File: config.mk
export PLATFORM = ihp-sg13g2
export DESIGN_NAME = mem_rw_arbiter
export DESIGN_NICKNAME = d
export VERILOG_FILES = /design/src/rtl/mem_rw_arbiter.sv
export SDC_FILE = /design/constraint.sdc
export NUM_CORES = 1
export LEC_CHECK = 0
export ABC_AREA = 1
export ABC_CLOCK_PERIOD_IN_PS = 2100
export CAP_MARGIN = 40
export CORE_UTILIZATION = 55
export CTS_CLUSTER_DIAMETER = 30
export DETAILED_ROUTE_END_ITERATION = 10
export DONT_BUFFER_PORTS = 1
export HOLD_SLACK_MARGIN = 0.15
export PLACE_DENSITY_LB_ADDON = 0.05
export SLEW_MARGIN = 10
export SYNTH_ARGS = -nofsm -noshare
export SYNTH_HDL_FRONTEND = slang
export SYNTH_SLANG_ARGS = --single-unit
File: constraint.sdc
create_clock -name clk_i -period 2.1 [get_ports clk_i]
set_clock_uncertainty 0.15 [all_clocks]
set_input_delay 0.42 -clock clk_i [delete_from_list [all_inputs] [get_ports clk_i]]
set_output_delay 0.42 -clock clk_i [all_outputs]
set_load 0.01 [all_outputs]
File: src/rtl/mem_rw_arbiter.sv
// Locked round-robin arbiter sharing one read/write memory port between NREQ masters,
// with a val/rdy handshake on both sides and a watchdog that aborts unacknowledged accesses.
module mem_rw_arbiter #(
  parameter int unsigned NREQ    = 3,
  parameter int unsigned AW      = 8,
  parameter int unsigned DW      = 16,
  parameter int unsigned TIMEOUT = 255
) (
  input  logic                 clk_i,
  input  logic                 arst_i,
  input  logic [NREQ-1:0]      req_val_i,
  input  logic [NREQ-1:0]      req_wen_i,
  input  logic [NREQ*AW-1:0]   req_addr_i,
  input  logic [NREQ*DW-1:0]   req_wdata_i,
  output logic [NREQ-1:0]      req_rdy_o,
  output logic [DW-1:0]        req_rdata_o,
  output logic                 mem_val_o,
  output logic                 mem_wen_o,
  output logic [AW-1:0]        mem_addr_o,
  output logic [DW-1:0]        mem_wdata_o,
  input  logic                 mem_rdy_i,
  input  logic [DW-1:0]        mem_rdata_i,
  output logic [NREQ-1:0]      grant_o,
  output logic                 busy_o,
  output logic                 timeout_o
);

  localparam int unsigned IW = (NREQ > 1) ? $clog2(NREQ) : 1;
  localparam int unsigned WW = $clog2(TIMEOUT + 1);

  localparam logic [0:0] StIdle = 1'b0;
  localparam logic [0:0] StBusy = 1'b1;

  localparam logic [WW-1:0] WdLast = WW'(TIMEOUT - 1);
  localparam logic [WW-1:0] WdMax  = WW'(TIMEOUT);

  logic [0:0]      state_q, state_d;
  logic [NREQ-1:0] grant_q, grant_d;
  logic [IW-1:0]   rr_q, rr_d;
  logic [WW-1:0]   wd_q, wd_d;

  logic            busy;
  logic            complete;
  logic            wd_fire;
  logic [IW-1:0]   gidx;
  logic [IW-1:0]   g_next;
  logic            sel_val;
  logic            sel_wen;
  logic [AW-1:0]   sel_addr;
  logic [DW-1:0]   sel_wdata;

  logic [2*NREQ-1:0] val_dbl;
  logic [NREQ-1:0]   val_rot;
  logic [IW-1:0]     win_idx;
  logic              win_found;
  int unsigned       win_pos;

  // Granted requester's fields; all zero when nothing is granted.
  always_comb begin
    gidx      = '0;
    sel_val   = 1'b0;
    sel_wen   = 1'b0;
    sel_addr  = '0;
    sel_wdata = '0;
    for (int k = 0; k < NREQ; k++) begin
      if (grant_q[k]) begin
        gidx      = IW'(k);
        sel_val   = sel_val | req_val_i[k];
        sel_wen   = sel_wen | req_wen_i[k];
        sel_addr  = sel_addr | req_addr_i[k*AW +: AW];
        sel_wdata = sel_wdata | req_wdata_i[k*DW +: DW];
      end
    end
  end

  assign busy     = (state_q == StBusy);
  assign complete = busy & sel_val & mem_rdy_i;
  assign wd_fire  = busy & ~complete & (wd_q == WdLast);
  assign g_next   = (gidx == IW'(NREQ - 1)) ? '0 : gidx + IW'(1);

  // Rotate requests so bit 0 is the rr pointer, then take the first set bit.
  always_comb begin
    val_dbl   = {req_val_i, req_val_i};
    val_rot   = NREQ'(val_dbl >> rr_q);
    win_found = 1'b0;
    win_pos   = 0;
    win_idx   = '0;
    for (int i = 0; i < NREQ; i++) begin
      if (!win_found && val_rot[i]) begin
        win_found = 1'b1;
        win_pos   = int'(rr_q) + i;
        if (win_pos >= NREQ) win_pos = win_pos - NREQ;
      end
    end
    win_idx = IW'(win_pos);
  end

  always_comb begin
    state_d = state_q;
    grant_d = grant_q;
    rr_d    = rr_q;
    wd_d    = wd_q;
    if (state_q == StIdle) begin
      if (win_found) begin
        state_d = StBusy;
        grant_d = NREQ'(1) << win_idx;
        wd_d    = '0;
      end
    end else begin
      if (complete || wd_fire) begin
        state_d = StIdle;
        grant_d = '0;
        rr_d    = g_next;
      end else if (!sel_val) begin
        // Withdrawn request: release without moving the pointer.
        state_d = StIdle;
        grant_d = '0;
      end else begin
        wd_d = (wd_q == WdMax) ? wd_q : wd_q + WW'(1);
      end
    end
  end

  always_ff @(posedge clk_i or posedge arst_i) begin
    if (arst_i) begin
      state_q <= StIdle;
      grant_q <= '0;
      rr_q    <= '0;
      wd_q    <= '0;
    end else begin
      state_q <= state_d;
      grant_q <= grant_d;
      rr_q    <= rr_d;
      wd_q    <= wd_d;
    end
  end

  assign mem_val_o   = busy & sel_val;
  assign mem_wen_o   = sel_wen;
  assign mem_addr_o  = sel_addr;
  assign mem_wdata_o = sel_wdata;
  assign req_rdy_o   = grant_q & {NREQ{complete}};
  assign req_rdata_o = mem_rdata_i;
  assign grant_o     = grant_q;
  assign busy_o      = busy;
  assign timeout_o   = wd_fire;

endmodule
# Word level (Yosys, flattened, before mapping)
# Cells that the tools add are included.
# Widths: inputs -> output; s select.
# word_totals
ff_bits	14
latchBits	0
mem_bits_rw	0
rom_bits	0
in_bits	97
output_inout_bits	50
wordCells	83
mem_count	0
# classes
n_addsub	7
multipliers	0
div_mod_pow	0
order_cmp	3
n_eq_ne	7
shift	2
mux	37
bitwise	14
n_reduce_logical	9
# ops
operator	n
$mux 8	8
$mux 16	3
$or 16x16->16	2
$eq 8x8->1 const B	2
$mux 2	8
$or 8x8->8	2
$mux 1	14
$mux 3	4
$add 8x1->8 const B	1
$ge 3x2->1 const B	2
$shr 6x2->3	1
$sub 2x2->2 const B	3
$and 1x1->1	4
$ne 2x2->1 const B	2
$or 1x1->1	4
$reduce_and 2->1	2
$reduce_and 4->1	1
$add 2x1->3 const B	1
$add 2x2->3 const B	1
$and 3x3->3	1
$ne 3x2->1 const B	1
$shl 1x2->3 const A	1
$add 2x1->2 const B	1
$eq 2x2->1 const B	1
other kinds (7)	9

# Depth between registers and ports, before layout
# Gate-level depths: netlist (run 1).
# logic_depth
word_depth	13
depth_mapped	11
ltp_nobuf	10

# Worst setup path after synthesis (run 1)
# OpenSTA, ideal clock, no wires.
# synth_timing
kind	input-to-output
start	in req_val_i[2]
end	out req_rdy_o[0]
arrival_ns	0.859
required_time_ns	1.530
path_slack_ns	0.671
stages	6
n_path_buf	0
path_cell_list	nand2_1 > nand2_1 > a21oi_1 > nor2_2 > nand2_2 > nor2b_1
# synth_via
elab_chain_cells	5
# synth_rtl
item	line	rtl
start: declaration	11	input logic [NREQ-1:0] req_val_i,
$or 1x1->1	68	sel_val = sel_val | req_val_i[k];
$mux 1	66	if (grant_q[k]) begin
$and 1x1->1	--	
via mem_val_o	17	output logic mem_val_o,
$and 1x1->1	77	assign complete = busy & sel_val & mem_rdy_i;
$and 3x3->3	142	assign req_rdy_o = grant_q & {NREQ{complete}};
end: declaration	15	output logic [NREQ-1:0] req_rdy_o,
# The timed path passes the listed nets, and every way through them passes these cells.

# Final worst setup path (run 1)
# layout_timing
start	reg state_q (netlist: busy_o)
end	out timeout_o
# layout_via
elab_chain_cells	5
# layout_rtl
item	line	rtl
start: declaration	37	logic [0:0] state_q, state_d;
start signal: assignment	126	state_q <= StIdle;
start signal: assignment	131	state_q <= state_d;
$and 1x1->1 (2 in series)	77	
$not 1->1	78	assign wd_fire = busy & ~complete & (wd_q == WdLast);
$and 1x1->1 * (2 in series)	78	
end: declaration	25	output logic timeout_o
# Mark *: on every way between the ends. The rest lies on a longest branch, timed or not.

==> run metrics, run 1 <==
Avg WL per Cell=24.98 µm; initial core utilization=0.5757; cell at the slowest stage of the critical path=dfrbpq_1; final instance area=2698 µm²; outcome=finished, final reports clean; vias per cell=6.000; leakage=136.8 nW; Ys Warns=1; minimum clock period=1.713 ns; CTS tree=done; final wirelength=6.670 mm; Area Overhead vs Synth=-1.719%; Crit. End Element=output pin; synthesized flop and latch total=14; cell count after synthesis=274; Seq/Total Area, Yosys=0.2498; dpl cell area=2654 µm²; Rows=18; drt first pass iters=4; CTS root buf=buf_4; post-detailed-route count of antenna-violating nets=0; Antenna Cells=0; Die W=105.7 µm; top cell type's share of synthesized area=0.3305; Ports=147; Syn Area/Cell=10.02 µm²; Internal=0.0007187 W; post-DP HPWL=5.810 mm; Sw Ratio=0.4416; Skew-Pair Late Insertion Delay=0.17 ns; CORE AREA=4768 µm²; Slew Viols, Final=0; TritonCTS Sinks=14; Final Cycle Share=0.8155; unrepaired setup endpoints after global routing=false; number of DRC markers in iteration 0=90; switching pwr=0.0005684 W; share of cells above drive strength 1=0.05618; initial antenna violation count=0; Fin. Hold Viols=0; setup_tns=0 ns; synth unique cells=20; max-fanout violation count=0; slowest stage delay, CP=0.29 ns; crit-path cells=inv_2, buf_1, nor2_1, nand3b_1, a21oi_1; clk slew on worst S/H paths=0.05 ns; Overflow after GRT=0; Max-Cap Viols=0; Final #Nets=366; CTS HTree Levels=1; # port buffers=0; largest net degree at the start of global routing=9; CP startpoint kind=register; synth top area cells=nand2_1, dfrbpq_1, nand3_1; via count=1,602; worst endpoint required time=1.53 ns; Hold Path Class=reg -> reg; FMAX=0.5839 GHz; combinational power share=0.503; Setup Fix Bufs, Post-CTS=0; Post-Syn Area=2745 µm²; Seq pwr share=0.416; Critical path buffers and inverters=2; Post-CTS Hold Buffers=0; Max FO, Critical Path=6; kind of critical path=reg -> out; Syn Nets=371; vias in the first global route=1,564; crit path DAT=1.14 ns; power per cell area=477.1 nW/µm²; Residual DRC=0; CTS Buf Count=3; Top Family by Delay on Critical Path=flip-flops; r2r setup slk=0.55 ns; first-pass GRT wire length=9.972 mm; worst vdd ir=7.014 mV; Setup-failing EPs final=0; Tapcell Cnt=0; CTS max path bufs=2; Die Ht=105.7 µm; headroom to the max-slew limit=0.9088; CTS resizes=0; clock power share=0.080; GP Congestion=0.5133; die area=11,160 µm²; gr usage total=0.07995; Worst Tran Pin Value=0.2288 ns; leading area contributor after synthesis=nand2_1
## area by class of cell
class,count,area [µm²]
fill,293,2070
multi-input combinational,217,1747
sequential,14,685.8
inverter,18,112.5
timing repair buffer,15,108.9
clock buffer,3,43.55
## worst register-to-register path, stage delays in order (launching register included)
cell      delay [ns]
dfrbpq_1        0.29
inv_2           0.08
buf_1           0.13
nor2_1          0.10
nand3b_1        0.18
nand2_2         0.12
inv_4           0.04
buf_1           0.13
nand2_2         0.12
nand2_1         0.07
nand2_1         0.03
## sequential cells by signal (all words and copies together), names as in the netlist
signal and cells:
wd_q 8, busy_o 1, grant_o 3, rr_q 2
## per-layer routing
metal,vias to the layer above,routed length (µm),GRT usage
Metal3,38,2837,0.1169
Metal1,854,-,-
Metal4,0,129,0.002656
Metal5,-,0,0
Metal2,710,3703,0.2129
## stage by stage
step                      hold slack, ns    util  setup slack, ns  std cells  power [W]
after CTS                         0.1581  0.5658           0.3620        267   0.001297
after global placement            0.1422  0.5567           0.5206        264   0.001195
after global routing              0.1894  0.5658           0.2241        267   0.001400
after detailed placement          0.1447  0.5567           0.4929        264   0.001193
after floorplan                   0.1261       -           0.6710        274   0.001047
final                             0.1572  0.5658           0.3874        267   0.001287
## cell usage in the layout, fill, tap and decap left out, types with 2 or more instances in the layout
master	instances
buf_4	3
inv_1	14
nand2_2	6
nand4_1	2
buf_1	15
nor3_1	7
nand3_1	43
o21ai_1	7
nand2_1	125
a21oi_1	5
dfrbpq_1	14
inv_4	2
inv_2	2
nor2b_1	4
nor2_1	14
## synth_stat cells
library cell / n
nor3_2: 1
nor2_1: 14
buf_1: 23
nor2b_1: 4
o21ai_1: 7
inv_2: 2
nor2_2: 1
nand3_1: 43
nor3_1: 7
inv_4: 2
nand4_1: 2
nand2_2: 6
dfrbpq_1: 14
and3_1: 1
nand3b_1: 1
buf_8: 1
a21oi_1: 5
nand2_1: 125
buf_2: 1
inv_1: 14
## worst paths after layout
check	from	end	cells past startpoint
max	busy_o	timeout_o	5
min	wd_q[7]	wd_q[7]	2
max reg2reg	busy_o	wd_q[6]	10
min reg2reg	wd_q[7]	wd_q[7]	2
max in group asynchronous	arst_i	wd_q[7]	2
min in group asynchronous	arst_i	wd_q[6]	1
## cells by family after synthesis
kind of cell | Yosys count | synth area share
buf+inv | 43 | 0.1137
simple gates | 205 | 0.5968
flops | 14 | 0.2498
compound gates | 12 | 0.03966
## power by group through the flow
stage               Combinational, W  Sequential, W  Clock, W
finish                      0.000648       0.000536  0.000104
CTS                         0.000653       0.000538  0.000107
global placement            0.000651       0.000543         0
floorplan                   0.000530       0.000517         0
detailed placement          0.000650       0.000543         0
global route                0.000739       0.000547  0.000115
No activity file was read; power rests on OpenSTA's default activity.
==> run 2: changes to the inputs <==
ABC_CLOCK_PERIOD_IN_PS = 1500   (was 2100)
clock period = 1.5 ns   (was 2.1 ns; I/O delays follow)
==> run 2 against run 1 <==
Against the previous run: worst setup slack got worse by 0.26 ns; global-route usage increased by 0.086 points; flip-flop and latch count unchanged; largest power group unchanged; cell count increased by 1.5%; critical path type unchanged.
==> run metrics, run 2 (synthesis gave the netlist of run 1 again) <==
CTS tree=done; combinational power share=0.520 (+0.017); max reg flops=8 (unchanged); # port buffers=0 (unchanged); Hold Startpoint=wd_q[7]; vias per cell=5.967 (-0.55%); FMAX=0.7290 GHz; outcome=finished, final reports clean; final wirelength=6.747 mm (+1.2%); Skew-Pair Late Insertion Delay=0.17 ns (about the same); Final Cycle Share=0.9144; Hold Path Class=reg -> reg; headroom to the max-slew limit=0.9158 (+0.007042); share of cells above drive strength 1=0.07011 (+0.01393); CTS max path bufs=2 (unchanged); Slew Viols, Final=0 (unchanged); gr usage total=0.08080 (+0.0008566); Crit. End Element=output pin; CTS HTree Levels=1 (unchanged); clk slew on worst S/H paths=0.04 ns (about the same); CP startpoint kind=register; Max-Cap Viols=0 (unchanged); kind of critical path=reg -> out; post-detailed-route count of antenna-violating nets=0 (unchanged); unrepaired setup endpoints after global routing=false; Seq pwr share=0.401 (-0.015); crit path DAT=0.92 ns (-0.22 ns); GP Congestion=0.5082 (-0.99%); most common cell after layout, fill and taps aside=nand2_1; Worst setup startpoint=grant_o[1]; Overflow after GRT=0 (unchanged); Die W=105.7 µm (unchanged); Fin. Hold Viols=0 (unchanged); Die Ht=105.7 µm (unchanged); Sw Ratio=0.4408 (-0.0008180); switching pwr=0.0008033 W (+41%); initial core utilization=0.5757 (unchanged); minimum clock period=1.372 ns; largest net degree at the start of global routing=9 (unchanged); setup_tns=0 ns (unchanged); fill count=295 (+0.68%); number of DRC markers in iteration 0=75 (-17%); power per cell area=665.6 nW/µm² (+40%); post-DP HPWL=5.790 mm (-0.35%); Rows=18 (unchanged); Area Overhead vs Synth=-0.2644%; first-pass GRT wire length=10.02 mm (+0.50%); Antenna Cells=0 (unchanged); worst endpoint required time=1.05 ns (-0.48 ns); Final #Nets=370 (+1.1%); Avg WL per Cell=24.90 µm (-0.34%); CTS Buf Count=3 (unchanged); Worst Tran Pin Value=0.2111 ns (-0.01766 ns); most frequent cells in the layout=nand2_1, nand3_1, buf_1; max-fanout violation count=0 (unchanged); Residual DRC=0 (unchanged); CTS root buf=buf_4; Max FO, Critical Path=8 (+2); vias in the first global route=1,613 (+3.1%); Setup-failing EPs final=0 (unchanged); clock power share=0.079 (about the same); via count=1,617 (+0.94%); hold_ws=0.1571 ns (-0.00006200 ns); Post-CTS Hold Buffers=0 (unchanged); drt first pass iters=4 (unchanged); TritonCTS Sinks=14 (unchanged); Tapcell Cnt=0 (unchanged); Internal=0.001019 W (+42%); CORE AREA=4768 µm² (unchanged); leakage=132.4 nW (-3.2%); largest reg by FF count=wd_q; die area=11,160 µm² (unchanged); FF-to-FF Start=rr_q[0]; initial antenna violation count=0 (unchanged); Ports=147 (unchanged); worst vdd ir=6.601 mV (-5.9%)
==> run 2: layout make-up <==
class	instances	area [µm²]	area share
Sequential cell	14	687.7	0.2512
Clock buffer	3	43.55	0.01590
Multi-Input combinational cell	217	1753	0.6402
Inverter	18	112.5	0.04109
Timing Repair Buffer	19	141.5	0.05169
==> run 2: power groups by stage <==
| stage | clock network [W] | logic [W] | registers [W] |
|---|---|---|---|
| 3_3_place_gp | 0 | 0.000947 | 0.000736 |
| 5_1_grt | 0.000164 | 0.00107 | 0.000743 |
| 3_5_place_dp | 0 | 0.000943 | 0.000736 |
| 4_1_cts | 0.000149 | 0.000947 | 0.000729 |
| 2_1_floorplan | 0 | 0.000742 | 0.000724 |
| 6_report | 0.000144 | 0.000947 | 0.000731 |
==> run 2: final timing paths <==
path,end,cells after the start,slack (ns)
max,req_rdy_o[0],6,0.13
min,wd_q[7],2,0.16
max reg2reg,wd_q[6],9,0.19
min reg2reg,wd_q[7],2,0.16
max in group asynchronous,wd_q[5],2,0.72
min in group asynchronous,grant_o[1],1,0.28
==> run 2: critical path, cell delays in order, from the launching register on <==
cell and delay (ns):
dfrbpq_2 0.24, nand2_1 0.06, nand2_1 0.05, a21oi_1 0.05, nor2_2 0.09, nand2_2 0.10
nor2b_1 0.16
==> run 2: metrics by stage <==
stage | instance area, µm² | cells | utilization | setup WS, ns | total power [W]
finish | 2738 | 271 | 0.5742 | 0.1283 | 0.001822
floorplan | 2745 | 274 | - | 0.3085 | 0.001466
global route | 2738 | 271 | 0.5742 | 0.01402 | 0.001978
detailed placement | 2685 | 268 | 0.5632 | 0.1973 | 0.001679
global placement | 2685 | 268 | 0.5632 | 0.2164 | 0.001683
CTS | 2729 | 271 | 0.5723 | 0.03654 | 0.001825
==> run 2: layer usage <==
| metal | GRT usage | wire (µm) | vias to the layer above |
|---|---|---|---|
| Metal5 | 0 | 0 | - |
| Metal4 | 0.003541 | 104 | 0 |
| Metal3 | 0.1169 | 2890 | 35 |
| Metal2 | 0.2160 | 3753 | 724 |
| Metal1 | - | - | 858 |
==> run 2: timing repair <==
action / CTS / global route
hold endpoints to repair: 0 / 0
setup buffers: 0 / 0
resized for setup: 0 / 3
setup endpoints to repair: 0 / 5
==> run 3: changes to the inputs <==
ABC_CLOCK_PERIOD_IN_PS = 1600   (was 1500)
CORE_MARGIN = 24   (was unset)
clock period = 1.6 ns   (was 1.5 ns; I/O delays follow)
==> run 3 against run 2 <==
Against the previous run: highest routed layer unchanged; core utilization is 0.24 points lower; flip-flop and latch count did not move; cell count stayed put; cell area rose by 0.27%; clock-buffer cell count did not move; sequential share of layout area fell by 0.066 points; combinational power is 4.0% lower; hold slack worse by 0.0046 ns; largest power group unchanged; routed wire length up 12%; first-iteration DRC count grew 15%; largest cell class unchanged; global-route usage decreased by 0.96 points; sequential power is 5.9% lower.
==> run metrics, run 3 (synthesis gave the netlist of run 1 again) <==
outcome=finished, final reports clean; Worst Tran Pin Value=0.1884 ns (-0.02271 ns); FMAX=0.6855 GHz; Avg WL per Cell=27.86 µm (+12%); CTS max path bufs=2 (unchanged); vias in the first global route=1,560 (-3.3%); max-fanout violation count=0 (unchanged); Placed Cells=268 (unchanged); slowest stage delay, CP=0.23 ns (about the same); minimum clock period=1.459 ns; Max-Cap Viols=0 (unchanged); Top Family by Delay on Critical Path=simple AND/OR/NAND/NOR gates; R2R cell count=9 (unchanged); Worst setup startpoint=grant_o[1]; worst vdd ir=5.418 mV (-18%); setup_tns=0 ns (unchanged); Final Cycle Share=0.9117; largest reg by FF count=wd_q; Sw Ratio=0.4457 (+0.004954); Die Ht=118.7 µm (+12%); Max FO, Critical Path=8 (unchanged); number of DRC markers in iteration 0=86 (+15%); leakage=133.8 nW (+1.0%); cell at the slowest stage of the critical path=dfrbpq_2; gr usage total=0.07124 (-0.009562); CP startpoint kind=register; drt first pass iters=4 (unchanged); CORE AREA=4801 µm² (+0.68%); die area=14,080 µm² (+26%); Fin. Hold Viols=0 (unchanged); r2r setup slk=0.23 ns (+0.04 ns); first-pass GRT wire length=10.89 mm (+8.7%); CTS Buf Count=3 (unchanged); via count=1,607 (-0.62%); hold_ws=0.1525 ns (-0.004644 ns); dpl cell area=2685 µm² (unchanged); Skew-Pair Late Insertion Delay=0.17 ns (about the same); headroom to the max-slew limit=0.9249 (+0.009060); Rows=18 (unchanged); Critical path buffers and inverters=0 (unchanged); Seq pwr share=0.397 (-0.004); Antenna Cells=0 (unchanged); GP Congestion=0.6228 (+23%); Crit Reg-Reg Endpoint=wd_q[1]; kind of critical path=reg -> out; vias per cell=5.930 (-0.62%); crit path DAT=0.99 ns (+0.07 ns); CP endpoint=req_rdy_o[0]; post-route insts no fill=271 (unchanged); power per cell area=631.7 nW/µm² (-5.1%); TritonCTS Sinks=14 (unchanged); CTS HTree Levels=1 (unchanged); clock power share=0.079 (about the same); Slew Viols, Final=0 (unchanged); unrepaired setup endpoints after global routing=false; Post-CTS Hold Buffers=0 (unchanged); post-DP HPWL=6.652 mm (+15%); Final #Nets=370 (unchanged); largest net degree at the start of global routing=9 (unchanged); initial antenna violation count=0 (unchanged); # port buffers=0 (unchanged); CTS tree=done; Crit. End Element=output pin; Area Overhead vs Synth=0.0001093%; most common cell after layout, fill and taps aside=nand2_1; FF-to-FF Start=rr_q[0]; crit-path cells=nand2_1, nand2_1, a21oi_1, nor2_2, nand2_2, nor2b_2; Die W=118.7 µm (+12%); clk slew on worst S/H paths=0.05 ns (about the same); Overflow after GRT=0 (unchanged); final instance area=2745 µm² (+0.27%); share of cells above drive strength 1=0.08118 (+0.01107); Ports=147 (unchanged); Tapcell Cnt=0 (unchanged); CTS root buf=buf_4; switching pwr=0.0007729 W (-3.8%); Setup-failing EPs final=0 (unchanged); Hold Path Class=reg -> reg; most frequent cells in the layout=nand2_1, nand3_1, buf_1; final wirelength=7.549 mm (+12%); Crit path depth=6 (unchanged); max reg flops=8 (unchanged); worst endpoint required time=1.13 ns (+0.08 ns); Internal=0.0009611 W (-5.7%); Top cell by count, worst path=nand2_1; initial core utilization=0.5718 (-0.003916); Residual DRC=0 (unchanged); combinational power share=0.524 (+0.004); post-detailed-route count of antenna-violating nets=0 (unchanged)
## run 3: area by class of cell
cell class / instances / area (µm²)
clock buffer: 3 / 43.55
fill: 310 / 2056
inverter: 18 / 112.5
multi-input combinational: 217 / 1758
sequential: 14 / 687.7
timing repair buffer: 19 / 143.3
## run 3: layer usage
metal	share of wire	track usage	up-vias	wire length [µm]
Metal1	-	-	862	-
Metal2	0.57	0.1937	711	4335
Metal3	0.40	0.1011	34	3056
Metal4	0.021	0.002021	0	156
Metal5	0	0	-	0
## run 3: power by group through the flow
stage	Sequential [W]	Combinational, W	Clock [W]
final	0.000688	0.000909	0.000137
after global routing	0.000701	0.00103	0.000157
after CTS	0.000686	0.000913	0.000143
after detailed placement	0.000693	0.000910	0
after global placement	0.000695	0.000910	0
after floorplan	0.000679	0.000695	0
## run 3: timing repair
item                       4_1_cts  5_1_grt
setup buffers                    0        0
resized for setup                0        6
setup endpoints to repair        0        5
## run 3: worst reg2reg max path, delay by kind of cell (launching register included)
family,cells,stage delay (ns)
buffers and inverters,1,0.16
AND/OR/NAND/NOR,8,0.69
flip-flops,1,0.28
## run 3: worst min-delay path by stage
| stage | startpoint | endpoint | slack [ns] | depth (start not counted) |
|---|---|---|---|---|
| floorplan | wd_q[7] | wd_q[7] | 0.13 | 2 |
| global placement | wd_q[7] | wd_q[7] | 0.14 | 2 |
| detailed placement | wd_q[7] | wd_q[7] | 0.14 | 2 |
| CTS | wd_q[3] | wd_q[3] | 0.16 | 2 |
| global route | wd_q[3] | wd_q[3] | 0.18 | 2 |
| finish | wd_q[7] | wd_q[7] | 0.15 | 2 |
## run 3: stage by stage
step	setup slack, ns	util	total power (W)
after floorplan	0.3710	-	0.001374
after global placement	0.2073	0.5593	0.001605
after detailed placement	0.2007	0.5593	0.001603
after CTS	0.03193	0.5684	0.001742
after global routing	0.02386	0.5718	0.001888
final	0.1412	0.5718	0.001734
